[src/rtl/seven_segment_reader.sv]
// Samples an externally driven two-digit seven-segment display and decodes each settled digit to hex.
// Optional macro SEVSEG_READER_ERRCNT_EN enables a saturating count of illegal captures on err_count.
module seven_segment_reader #(
    parameter int unsigned STABLE_CYCLES = 4
) (
    input  logic       clk,
    input  logic       reset_n,
    input  logic [6:0] seg,
    input  logic [1:0] an,
    output logic [3:0] digit0,
    output logic [3:0] digit1,
    output logic [1:0] valid,
    output logic [1:0] bad,
    output logic       upd,
    output logic [7:0] err_count
);

    typedef enum logic [1:0] {
        SETTLE = 2'd0,
        ARMED  = 2'd1,
        HELD   = 2'd2
    } state_t;

    localparam logic [7:0] STABLE_LAST = 8'(STABLE_CYCLES - 1);

    // Inverse of the hex display table; bit 4 flags a legal pattern.
    function automatic logic [4:0] f_decode(input logic [6:0] p);
        logic [4:0] d;
        case (p)
            7'b1000000: d = {1'b1, 4'h0};
            7'b1111001: d = {1'b1, 4'h1};
            7'b0100100: d = {1'b1, 4'h2};
            7'b0110000: d = {1'b1, 4'h3};
            7'b0011001: d = {1'b1, 4'h4};
            7'b0010010: d = {1'b1, 4'h5};
            7'b0000010: d = {1'b1, 4'h6};
            7'b1111000: d = {1'b1, 4'h7};
            7'b0000000: d = {1'b1, 4'h8};
            7'b0010000: d = {1'b1, 4'h9};
            7'b0001000: d = {1'b1, 4'hA};
            7'b0000011: d = {1'b1, 4'hB};
            7'b1000110: d = {1'b1, 4'hC};
            7'b0100001: d = {1'b1, 4'hD};
            7'b0000110: d = {1'b1, 4'hE};
            7'b0001110: d = {1'b1, 4'hF};
            default:    d = 5'b0_0000;
        endcase
        return d;
    endfunction

    logic [8:0] r_sync1;
    logic [8:0] r_sync2;
    state_t     r_state;
    state_t     w_state_nxt;
    logic [7:0] r_cnt;
    logic [7:0] w_cnt_nxt;
    logic       w_eval;
    logic [3:0] r_digit0;
    logic [3:0] r_digit1;
    logic [1:0] r_valid;
    logic [1:0] r_bad;
    logic       r_upd;

    // s changes on the edge where the second stage takes a differing first-stage value.
    logic       w_changed;
    logic [1:0] w_an;
    logic [6:0] w_seg;
    logic       w_sel0;
    logic       w_sel1;
    logic [4:0] w_dec;
    logic       w_cap;
    logic       w_legal;

    assign w_changed = (r_sync1 != r_sync2);
    assign w_an      = r_sync2[8:7];
    assign w_seg     = r_sync2[6:0];
    assign w_sel0    = (w_an == 2'b10);
    assign w_sel1    = (w_an == 2'b01);
    assign w_dec     = f_decode(w_seg);
    assign w_legal   = w_dec[4];
    assign w_cap     = w_eval && (w_sel0 || w_sel1) && (w_seg != 7'h7F);

    // Two-flop synchronizer for the asynchronous display pins.
    always_ff @(posedge clk or negedge reset_n) begin
        if (!reset_n) begin
            r_sync1 <= 9'h000;
            r_sync2 <= 9'h000;
        end else begin
            r_sync1 <= {an, seg};
            r_sync2 <= r_sync1;
        end
    end

    // Settle FSM state and stability counter.
    always_ff @(posedge clk or negedge reset_n) begin
        if (!reset_n) begin
            r_state <= SETTLE;
            r_cnt   <= 8'd0;
        end else begin
            r_state <= w_state_nxt;
            r_cnt   <= w_cnt_nxt;
        end
    end

    // Next-state logic: any change of s restarts the settle from zero.
    always_comb begin
        w_state_nxt = r_state;
        w_cnt_nxt   = r_cnt;
        w_eval      = (r_state == ARMED);
        if (w_changed) begin
            w_state_nxt = SETTLE;
            w_cnt_nxt   = 8'd0;
        end else begin
            case (r_state)
                SETTLE: begin
                    if (r_cnt == STABLE_LAST) begin
                        w_state_nxt = ARMED;
                        w_cnt_nxt   = 8'd0;
                    end else begin
                        w_cnt_nxt = r_cnt + 8'd1;
                    end
                end
                ARMED: begin
                    w_state_nxt = HELD;
                end
                HELD: begin
                    w_state_nxt = HELD;
                end
                default: begin
                    w_state_nxt = SETTLE;
                    w_cnt_nxt   = 8'd0;
                end
            endcase
        end
    end

    // Capture registers: a legal pattern loads the digit, an illegal one only flags it.
    always_ff @(posedge clk or negedge reset_n) begin
        if (!reset_n) begin
            r_digit0 <= 4'h0;
            r_digit1 <= 4'h0;
            r_valid  <= 2'b00;
            r_bad    <= 2'b00;
            r_upd    <= 1'b0;
        end else begin
            r_upd <= w_cap;
            if (w_cap && w_sel0) begin
                if (w_legal) begin
                    r_digit0   <= w_dec[3:0];
                    r_valid[0] <= 1'b1;
                    r_bad[0]   <= 1'b0;
                end else begin
                    r_bad[0] <= 1'b1;
                end
            end else if (w_cap && w_sel1) begin
                if (w_legal) begin
                    r_digit1   <= w_dec[3:0];
                    r_valid[1] <= 1'b1;
                    r_bad[1]   <= 1'b0;
                end else begin
                    r_bad[1] <= 1'b1;
                end
            end
        end
    end

`ifdef SEVSEG_READER_ERRCNT_EN
    logic [7:0] r_err_cnt;

    // Saturating count of illegal captures.
    always_ff @(posedge clk or negedge reset_n) begin
        if (!reset_n) begin
            r_err_cnt <= 8'h00;
        end else if (w_cap && !w_legal && (r_err_cnt != 8'hFF)) begin
            r_err_cnt <= r_err_cnt + 8'h01;
        end
    end

    assign err_count = r_err_cnt;
`else
    assign err_count = 8'h00;
`endif

    assign digit0 = r_digit0;
    assign digit1 = r_digit1;
    assign valid  = r_valid;
    assign bad    = r_bad;
    assign upd    = r_upd;

endmodule

[config.mk]
export PLATFORM = asap7
export DESIGN_NAME = seven_segment_reader
export DESIGN_NICKNAME = d
export VERILOG_FILES = /design/src/rtl/seven_segment_reader.sv
export SDC_FILE = /design/constraint.sdc
export NUM_CORES = 1
export LEC_CHECK = 0
export ABC_AREA = 1
export BUFFER_PORTS_ARGS = -buffer_cell BUFx2_ASAP7_75t_R
export CAP_MARGIN = 20
export CORE_UTILIZATION = 23
export CORNER = TC
export CTS_CLUSTER_SIZE = 28
export DETAILED_ROUTE_END_ITERATION = 8
export PLACE_DENSITY_LB_ADDON = 0.2
export SLEW_MARGIN = 20
export SYNTH_ARGS = -nofsm -noshare
export SYNTH_HDL_FRONTEND = slang
export SYNTH_SLANG_ARGS = --single-unit
export TNS_END_PERCENT = 5
[constraint.sdc]
# times in ps, capacitances in fF
create_clock -name clk -period 372 [get_ports clk]
set_clock_uncertainty 15 [all_clocks]
set_input_delay 37.2 -clock clk [delete_from_list [all_inputs] [get_ports clk]]
set_output_delay 37.2 -clock clk [all_outputs]
set_load 2 [all_outputs]
======== Word-level counts from Yosys, hierarchy flattened ========
Index checks and enable logic that the tools add are counted.
storage, ports and cells
  register bits after elaboration ......... 41
  bits of input ports ..................... 11
  output and inout port bits .............. 21
  logic and storage cells ................. 56
cells by class
  $add $sub $neg .......................... 1
  equality and inequality tests ........... 24
  mux-type cells .......................... 8
  bitwise operators ....................... 1
  reduce and logical (&&, ||, !) cells .... 11
operator list
  cell                                                                      number
  5-bit case mux with 16 select lines                                       1
  7-bit == test (second input constant)                                     4
  7-bit by 5-bit == test with 1-bit output (second input constant)          3
  7-bit by 6-bit == test with 1-bit output (second input constant)          3
  8-bit two-way mux                                                         2
  8-bit case mux with 2 select lines                                        1
  7-bit by 2-bit == test with 1-bit output (second input constant)          2
  7-bit by 4-bit == test with 1-bit output (second input constant)          2
  9-bit inequality test                                                     1
  8-bit by 1-bit adder with 8-bit output (second input constant)            1
  8-bit by 2-bit == test with 1-bit output (second input constant)          1
  7-bit by 3-bit == test with 1-bit output (second input constant)          1
  7-bit zero test                                                           1
  7-bit inequality test (second input constant)                             1
  2-bit by 1-bit == test with 1-bit output (second input constant)          2
  2-bit == test (second input constant)                                     2
  1-bit logical AND                                                         4
  2-bit two-way mux                                                         2
  2-bit case mux with 2 select lines                                        1
  2-bit AND reduction                                                       2
  3-bit inequality test (second input constant)                             1
  3-bit AND reduction                                                       1
  2-bit zero test                                                           1
  2-bit by 1-bit inequality test with 1-bit output (second input constant)  1
  4 further kinds                                                           4

======== Depth between registers and ports, before layout ========
Gate-level depths: netlist (run 1).
  word-level depth ........................ 7
  mapped depth ............................ 11
  depth with buffers taken out ............ 10

======== Least setup slack after synthesis (run 1) ========
No wires, ideal clock.
  path kind ............................... register -> register
  start ................................... reg r_sync2[2]
  end ..................................... reg r_digit0[0] (netlist: digit0[0])
  setup time .............................. 22.2 ps
  arrival ................................. 251.7 ps
  required time ........................... 334.8 ps
  slack ................................... 83.1 ps
  stages on the path, launching flop included .. 11
  buffers on the path ..................... 1
  clock period less this slack ............ 288.9 ps
  cells stage by stage .................... DFFASRHQNx1 -> BUFx12f -> NAND2x2 -> NOR2x2 -> NAND2x1 -> NAND2x1 -> NOR2x2 -> NAND2x2 -> OAI21x1 -> NAND2x1 -> NAND2x2
between the ends
  longest elaborated chain between the ends .. 4
  elaborated cells on any way between the ends .. 21
  those cells by class .................... eq/ne (16); mux (1); reduce/logical (4)
ends and longest elaborated chain
  element                                                                      line  source
  start, declared                                                              52    logic [8:0] r_sync2;
  start signal, assigned                                                       90    r_sync2 <= r_sync1;
  branches (longest 4 deep; another with 5-bit case mux with 16 select lines)  n/a
  end signal, assigned                                                         149   r_digit0 <= w_dec[3:0];
  end, declared                                                                58    logic [3:0] r_digit0;
Parallel ways; which one is timed is not known.
A chain may end at the register's enable or synchronous reset.

======== Final worst setup path (run 1) ========
  start ................................... reg r_sync2[1]
  end ..................................... reg r_digit0[0] (netlist: digit0[0])
Same word-level chain as after synthesis.

==> summary by stage, run 1 <==
Run status
The flow ran to the end, and the final reports show no timing, DRC or antenna violations.

Clock tree
The number of hold buffers added after CTS is 28. The clock tree synthesis step divided the H-tree into 2 levels. The register clock-pin slew on the reported worst setup and hold paths is 27 ps. The maximum clock path buffer count is 2. The post-cts repair resize count is 0. In this run the post-CTS setup repair buffer count came out at 0. The later pin in the worst-skew pair is clocked with a latency of 59 ps.

Counting the buffers created by CTS gives 5. Clock tree synthesis selected as its root buffer the cell BUFx4_ASAP7_75t_R. The clock net sink count is 41. The clock tree from TritonCTS is built.

Cells and area
Counting the fill cells in the layout gives between 800 and 900. The share of layout cells above drive strength 1 is 32.7%. The signed area change from the synthesized netlist to the final layout is 19.5%. The most frequent standard cell in the layout excluding fill and tap cells is BUFx2_ASAP7_75t_R. The library cells used most frequently in the layout, excluding fill and tap cells, are BUFx2_ASAP7_75t_R, NAND2x1_ASAP7_75t_R, INVx1_ASAP7_75t_R.

After the last flow step, the layout net total stands at 398. The total non-filler cell area in the finished layout is 49.0 um2. The sequential cells in the finished layout cover a total of 15.5 um2. The multi-input combinational cells in the finished layout cover a total of 21.2 um2. The diode insertion count for antenna repair is 0.

After the flow finishes, the layout carries non-filler instances totaling 486.

STA
The worst path uses between 90% and 100% of the clock period. Measured against its own limit, the worst slew margin works out to 40.1%. The final count of hold timing violations is 0. The timing-limited maximum frequency is 2.95 GHz. The final sum of negative setup slack is 0 ps.

Setup repair after global routing left no endpoint under its margin. At the pin with the least slew margin, the transition time is around 190 ps. The count of pins over their slew limit is 0. Setup violations remaining at the end of the flow were counted as 0. Counting I/O delays and the setup requirement, the final critical path takes about 340 ps.

Global route
Summed over all layers, the global routing overflow is 0. The number of global-route vias before repair is 2367. The maximum number of pins on one net before global-route repair is 42. Across every metal layer, demand over resource in global routing totals 3.93%. The first-pass GRT wire length is 1130 um.

Route
The remaining antenna violation count is 0. Dividing the detail-routed via count by the number of cells gives between 4 and 5. For this run, design rule violations remaining after detail routing come to 0. The number of optimization iterations in the first detailed-route pass is 3.

The wire length per cell after detailed routing is 1.42 um. The via total after detailed routing is 2311. The first-iteration detailed-routing DRC count is 33. After detailed routing, the total wire length is about 700 um.

Place
The cell count after placement is 450. The estimated wirelength of the detail-placed design is between 500 and 600 um. Routability-driven placement finished with a final weighted congestion of 0.511.

Buffers placed on the I/O ports in this run total 23. Once placement finished, the instance area stood at around 46 um2.

Die
The total area inside the core boundary comes to ~180 um2. The number of placement rows is between 40 and 50. From bottom edge to top edge, the die measures 15.4 um. The number of top-level pins is 32.

From left edge to right edge, the die measures ~15 um. Once the floorplan was initialized, standard cells occupied 23.4% of the core. The floorplan step defined a die boundary enclosing 236 um2.

Setup path
The start-to-end type of the worst setup path is reg2reg. Along the worst path, the maximum fanout reaches 7. The cell family contributing the most delay on the critical path is simple AND/OR/NAND/NOR gates. The kind of end point of the critical path is a flip-flop. The most critical setup path has its startpoint at r_sync2[1].

The start of the worst register-to-register path is r_sync2[1]. Together, buffers and inverters on the worst path number 0. The longest individual stage delay on the worst path is 103 ps. The largest individual stage delay along the critical path comes from the cell DFFASRHQNx1_ASAP7_75t_R.

The required time of the critical path is 398 ps. The arrival time at the worst endpoint is 365 ps. The worst setup path is launched from a flip-flop. The critical path goes through NAND2x2 > NOR2x1 > NAND2x1 > NAND2x1 > NOR2x2 > NAND2x2 > OAI21x1 > NAND2x1 > NAND2x2.

Power and ir drop
In this run, the combinational gates consume 20.5% of the power. Internal power comes to 0.132 mW. Of the total power, the share spent switching nets is approximately 37%.

The net switching power is between 0.07 and 0.08 mW. In this run, the clock network consumes 36.5% of the power. Registers are responsible for 43.0% of the overall power. The leakage power summed over all cells is 33.5 nW. The power density of the placed cells is 4300 mW/mm2. The worst vdd rail ir drop is between 1 and 1.5 mV.

Synth
The synthesized netlist occupies a cell area of 41.0 um2. For this run, asynchronously set or reset flops after synthesis account for 100%. Of the synthesized area, sequential elements account for a little under two fifths. By area the synthesized netlist is led by DFFASRHQNx1_ASAP7_75t_R, NAND2x1_ASAP7_75t_R, NOR2x1_ASAP7_75t_R.

After synthesis, the largest area contributor takes up a little under two fifths of total cell area. The synthesized instance count is 292. For this run, the number of Yosys warnings is 1.

Counting flops and latches in the post-synthesis netlist gives 41. The average footprint of a synthesized cell is 0.141 um2. In the synthesized netlist the dominant register cell turns out to be DFFASRHQNx1_ASAP7_75t_R. The number of distinct library cell variants in the gate-level netlist after synthesis is 32. The top cell type by total area after synthesis is DFFASRHQNx1_ASAP7_75t_R.

Worst hold path
The worst hold path belongs to the class in2async.

Run
Max-cap violations in this run came to 0.
final timing paths:
kind                                    to  slack, ps  cells past startpoint
max in group asynchronous       r_sync2[7]        291                      2
min in group clk                r_sync1[8]         11                      4
worst max register to register   digit0[0]         33                      9
worst max-delay path             digit0[0]         33                      9
worst min-delay path                   upd         10                      2
worst min register to register  r_sync2[3]         38                      1
power groups by stage:
stage	clock [mW]	sequential (mW)	combinational, mW
floorplan	0	0.0913	0.0380
global placement	0	0.0935	0.0388
detailed placement	0	0.0936	0.0389
CTS	0.0805	0.0908	0.0437
global route	0.0841	0.0910	0.0460
finish	0.0769	0.0908	0.0433
metal layers:
metal	global-route usage (%)	share of wire, %	wire, um	vias up
M7	0	0	0	-
M6	0	0	0	0
M5	1.54	3.8	26	0
M4	1.41	5.1	35	21
M3	8.46	52	361	49
M2	7.63	38	265	1248
M1	-	-	-	993
flip-flops by register name, indices dropped and copies added, names as in the netlist:
| register | flops |
|---|---|
| bad | 2 |
| digit0 | 4 |
| digit1 | 4 |
| r_cnt | 8 |
| r_state | 2 |
| r_sync1 | 9 |
| r_sync2 | 9 |
| upd | 1 |
| valid | 2 |
layout make-up:
type	count	area share (%)
Sequential cell	41	31.7
Clock buffer	5	1.04
Multi-Input combinational cell	184	43.3
Timing Repair Buffer	56	8.47
Inverter	50	4.76
Tap cell	98	5.83
Clock inverter	3	0.535
Tie cell	49	4.37
cell usage after synthesis, types with 4 or more instances:
cell type                number
AND3x1_ASAP7_75t_R            6
NAND2x1_ASAP7_75t_R          48
BUFx2_ASAP7_75t_R             8
OAI21x1_ASAP7_75t_R           5
INVx1_ASAP7_75t_R            44
AO21x1_ASAP7_75t_R            4
BUFx6f_ASAP7_75t_R            5
NOR2x1_ASAP7_75t_R           38
XNOR2x2_ASAP7_75t_R           5
OAI22x1_ASAP7_75t_R           4
NAND2x2_ASAP7_75t_R          18
NOR3x1_ASAP7_75t_R            6
XOR2x2_ASAP7_75t_R           11
AOI21x1_ASAP7_75t_R           8
AND2x2_ASAP7_75t_R            6
DFFASRHQNx1_ASAP7_75t_R      41
NOR2x2_ASAP7_75t_R            9
per-stage QoR:
stage	power, mW	setup WS, ps	hold slack, ps	util (%)
after floorplan	0.129	83.1	1.04	-
after global placement	0.132	31.1	27.6	26.3
after detailed placement	0.132	28.6	27.7	26.3
after CTS	0.215	28.5	7.42	27.9
after global routing	0.221	15.4	5.71	27.9
final	0.211	32.6	10.3	27.9
kinds of logic (layout without fill, tap and decap cells):
group	count (synthesis)	in the layout	synth area share [%]
flops	41	41	37.9
xor+xnor	18	18	7.10
buf+inv	65	114	10.2
compound gates	25	25	7.21
simple gates	141	141	37.4
other cells	2	49	0.213
Power figures use the tool's default switching activity.
==> inputs of run 2 (changes only) <==
Settings changed: CTS_BUF_LIST set to BUFx16f_ASAP7_75t_R.
==> run 2 against run 1 <==
Net effect:
- first-iteration DRC count decreased by 9.1%
- worst hold slack worse by 8.3 ps
- sequential cell count stayed put
- largest cell class unchanged
- largest power group is now clock
==> summary by stage, run 2 (same netlist as run 1, synthesis figures left out) <==
Setup path
The start-to-end type of the worst setup path is reg2reg. In this run the critical register-to-register path is launched from r_sync2[1]. The worst register-to-register path ends at digit0[0]. Traced cell by cell, the critical path runs through NAND2x2 > NOR2x1 > NAND2x1 > NAND2x1 > NOR2x2 > NAND2x2 > OAI21x1 > NAND2x1 > NAND2x2. The nature of the critical path startpoint is a flip-flop.

The number of cells on the worst reg-to-reg path is 9 (unchanged). The slowest cell on the critical path is DFFASRHQNx1_ASAP7_75t_R. The kind of end point of the critical path is a flip-flop. The arrival time at the worst endpoint came to 344 ps (-21 ps). The setup slack on the worst flop-to-flop path is 35 ps (+2 ps).

The critical-path maximum fanout is 7 (unchanged). The required time of the critical path is 379 ps (-19 ps). The longest individual stage delay on the worst path is 98 ps (-4 ps).

Place
The final weighted congestion in routability-driven placement is 0.511 (unchanged). The estimated wirelength of the detail-placed design is 572 um (unchanged). The number of buffer cells added on primary ports was 23 (unchanged). The cell area after placement is 46.2 um2 (unchanged).

Clock tree
The post-CTS setup buffer count is 0 (unchanged). The root buffer selected by CTS is BUFx16f_ASAP7_75t_R. The register clock-pin slew on the reported worst setup and hold paths came to 11 ps (-16 ps).

TritonCTS built the clock tree. The maximum clock path buffer count is 2 (unchanged). The number of buffers added by the clock tree synthesis step was 5 (unchanged). The level count of the clock H-tree was 2 (unchanged). The clock latency of the later-clocked register in the worst-skew pair was 42 ps (-17 ps). The clock net sink count came to 41 (unchanged).

STA
The post-route minimum period is 337 ps (-2.20 ps). The count of pins over their slew limit is 0 (unchanged). The final sum of negative setup slack is 0 ps (unchanged). The timing-limited maximum frequency is 2.97 GHz (+0.65%). Setup repair after global routing left no endpoint under its margin.

The worst slew margin relative to its limit was 40.3% (+0.23 points). The final count of hold timing violations is 0 (unchanged). The slew at the pin closest to its max-slew limit is 191 ps (-0.746 ps). The number of setup violations in the final report is 0 (unchanged). The period utilization is 90.6% (-0.59 points).

Die
The full die area was 236 um2 (unchanged). The die boundary width came to 15.4 um (unchanged). The number of placement rows is 49 (unchanged). The area inside the core boundary was 176 um2 (unchanged). The die extent in y is 15.4 um (unchanged). The initial core utilization is 23.4% (unchanged). The number of top-level pins is 32 (unchanged).

Route
The first-iteration detailed-routing DRC count is 30 (-9.1%). The wire length reported by the detailed router was 685 um (-0.58%). The via density per instance was 4.77 (+0.37%).

The number of optimization iterations in the first detailed-route pass was 2 (-1). The count of unresolved DRC violations after routing came to 0 (unchanged). The via total after detailed routing is 2267 (-1.9%). The remaining antenna violation count was 0 (unchanged).

The wire length per cell after detailed routing is 1.44 um (+1.7%).

Power and ir drop
The power density of the placed cells is 5840 mW/mm2 (+36%). The leakage power summed over all cells is 34.7 nW (+3.6%). The worst vdd rail ir drop came to 2.34 mV (+94%).

Cells and area
In the final layout, the registers with the most flip-flops are r_sync1: 9 flops, r_sync2: 9 flops, r_cnt: 8 flops. The number of nets in the layout came to 387 (-2.8%). The share of layout cells above drive strength 1 is 30.8% (-2.0 points). The count of filler cells inserted in the layout is 834 (-1.8%).

The signed area change from the synthesized netlist to the final layout is 20.2%. The post-layout utilization of the core was 28.1% (+0.17 points). The total non-filler cell area in the finished layout is 49.3 um2 (+0.59%). The diode insertion count for antenna repair was 0 (unchanged).

Leaving out fill and tap cells, the most frequent cell in the layout is NAND2x1_ASAP7_75t_R. The library cells used most frequently in the layout, excluding fill and tap cells, are NAND2x1_ASAP7_75t_R, INVx1_ASAP7_75t_R, DFFASRHQNx1_ASAP7_75t_R, TIEHIx1_ASAP7_75t_R, BUFx2_ASAP7_75t_R.

Worst hold path
The worst min-delay path category is in2reg. The end of the worst hold path is r_sync1[3]. The hold-critical path depth is 2. The startpoint identified for the worst hold timing path is seg[3].

Global route
The maximum number of pins on one net before global-route repair is 42 (unchanged). The first-pass GRT wire length was 1130 um (-0.44%). The number of global-route vias before repair came to 2348 (-0.80%). The all-layer global routing usage came to 3.93% (about the same). The final global-route overflow total came to 0 (unchanged).

Run status
The flow ran to the end, and the final reports show no timing, DRC or antenna violations.

Run
The number of maximum-capacitance violations was 0 (unchanged).
-- run 2: cell count changes in the layout (fill, tap and decap cells not counted), sizes merged --
cell and change:
BUF -11
-- run 2: per-stage QoR --
| stage | hold slack [ps] | std cells | power (mW) | worst slack [ps] |
|---|---|---|---|---|
| floorplan | 1.04 | 339 | 0.129 | 83.1 |
| global placement | 27.6 | 450 | 0.132 | 31.1 |
| detailed placement | 27.7 | 450 | 0.132 | 28.6 |
| CTS | 0.0619 | 475 | 0.293 | 30.4 |
| global route | 0.586 | 475 | 0.299 | 17.8 |
| finish | 2.05 | 475 | 0.288 | 34.8 |
-- run 2: what timing repair did --
action	in CTS	in global routing
hold buffers	17	0
setup endpoints to repair	0	0
gates resized for setup	0	0
hold endpoints to repair	9	0
-- run 2: area by class of cell --
type	instances	area [um2]	area share, %
clock buffer	5	1.60	3.25
sequential	41	15.5	31.5
inverter	50	2.33	4.73
clock inverter	3	0.262	0.532
timing repair buffer	45	3.35	6.80
tie	49	2.14	4.34
tap	98	2.86	5.79
multi-input combinational	184	21.2	43.1
-- run 2: worst max-delay path: cells and delay by family, from the launching register on --
family | cells | cell delay (ps)
and+or+nand+nor | 8 | 167
DFF | 1 | 98
AOI/OAI and AO/OA | 1 | 33
-- run 2: where the power goes --
group,switching (mW),internal (mW),leakage (nW)
registers,0.00425,0.0876,6.46
logic,0.0260,0.0153,25.4
clock network,0.0578,0.0969,2.86
-- run 2: worst max-delay path by stage --
| stage | to | start | cells after the start |
|---|---|---|---|
| after floorplan | digit0[0] | r_sync2[2] | 10 |
| after global placement | digit0[0] | r_sync2[1] | 9 |
| after detailed placement | digit0[0] | r_sync2[1] | 9 |
| after CTS | digit0[0] | r_sync2[1] | 9 |
| after global routing | digit0[0] | r_sync2[1] | 9 |
| final | digit0[0] | r_sync2[1] | 9 |
-- run 2: layer usage --
metal	vias to the layer above	wire length [um]	global-route usage, %	share of wire (%)
M6	0	0	0	0
M2	1224	264	7.71	39
M3	50	358	8.42	52
M7	-	0	0	0
M4	22	36	1.36	5.3
M5	0	25	1.56	3.6
M1	971	-	-	-
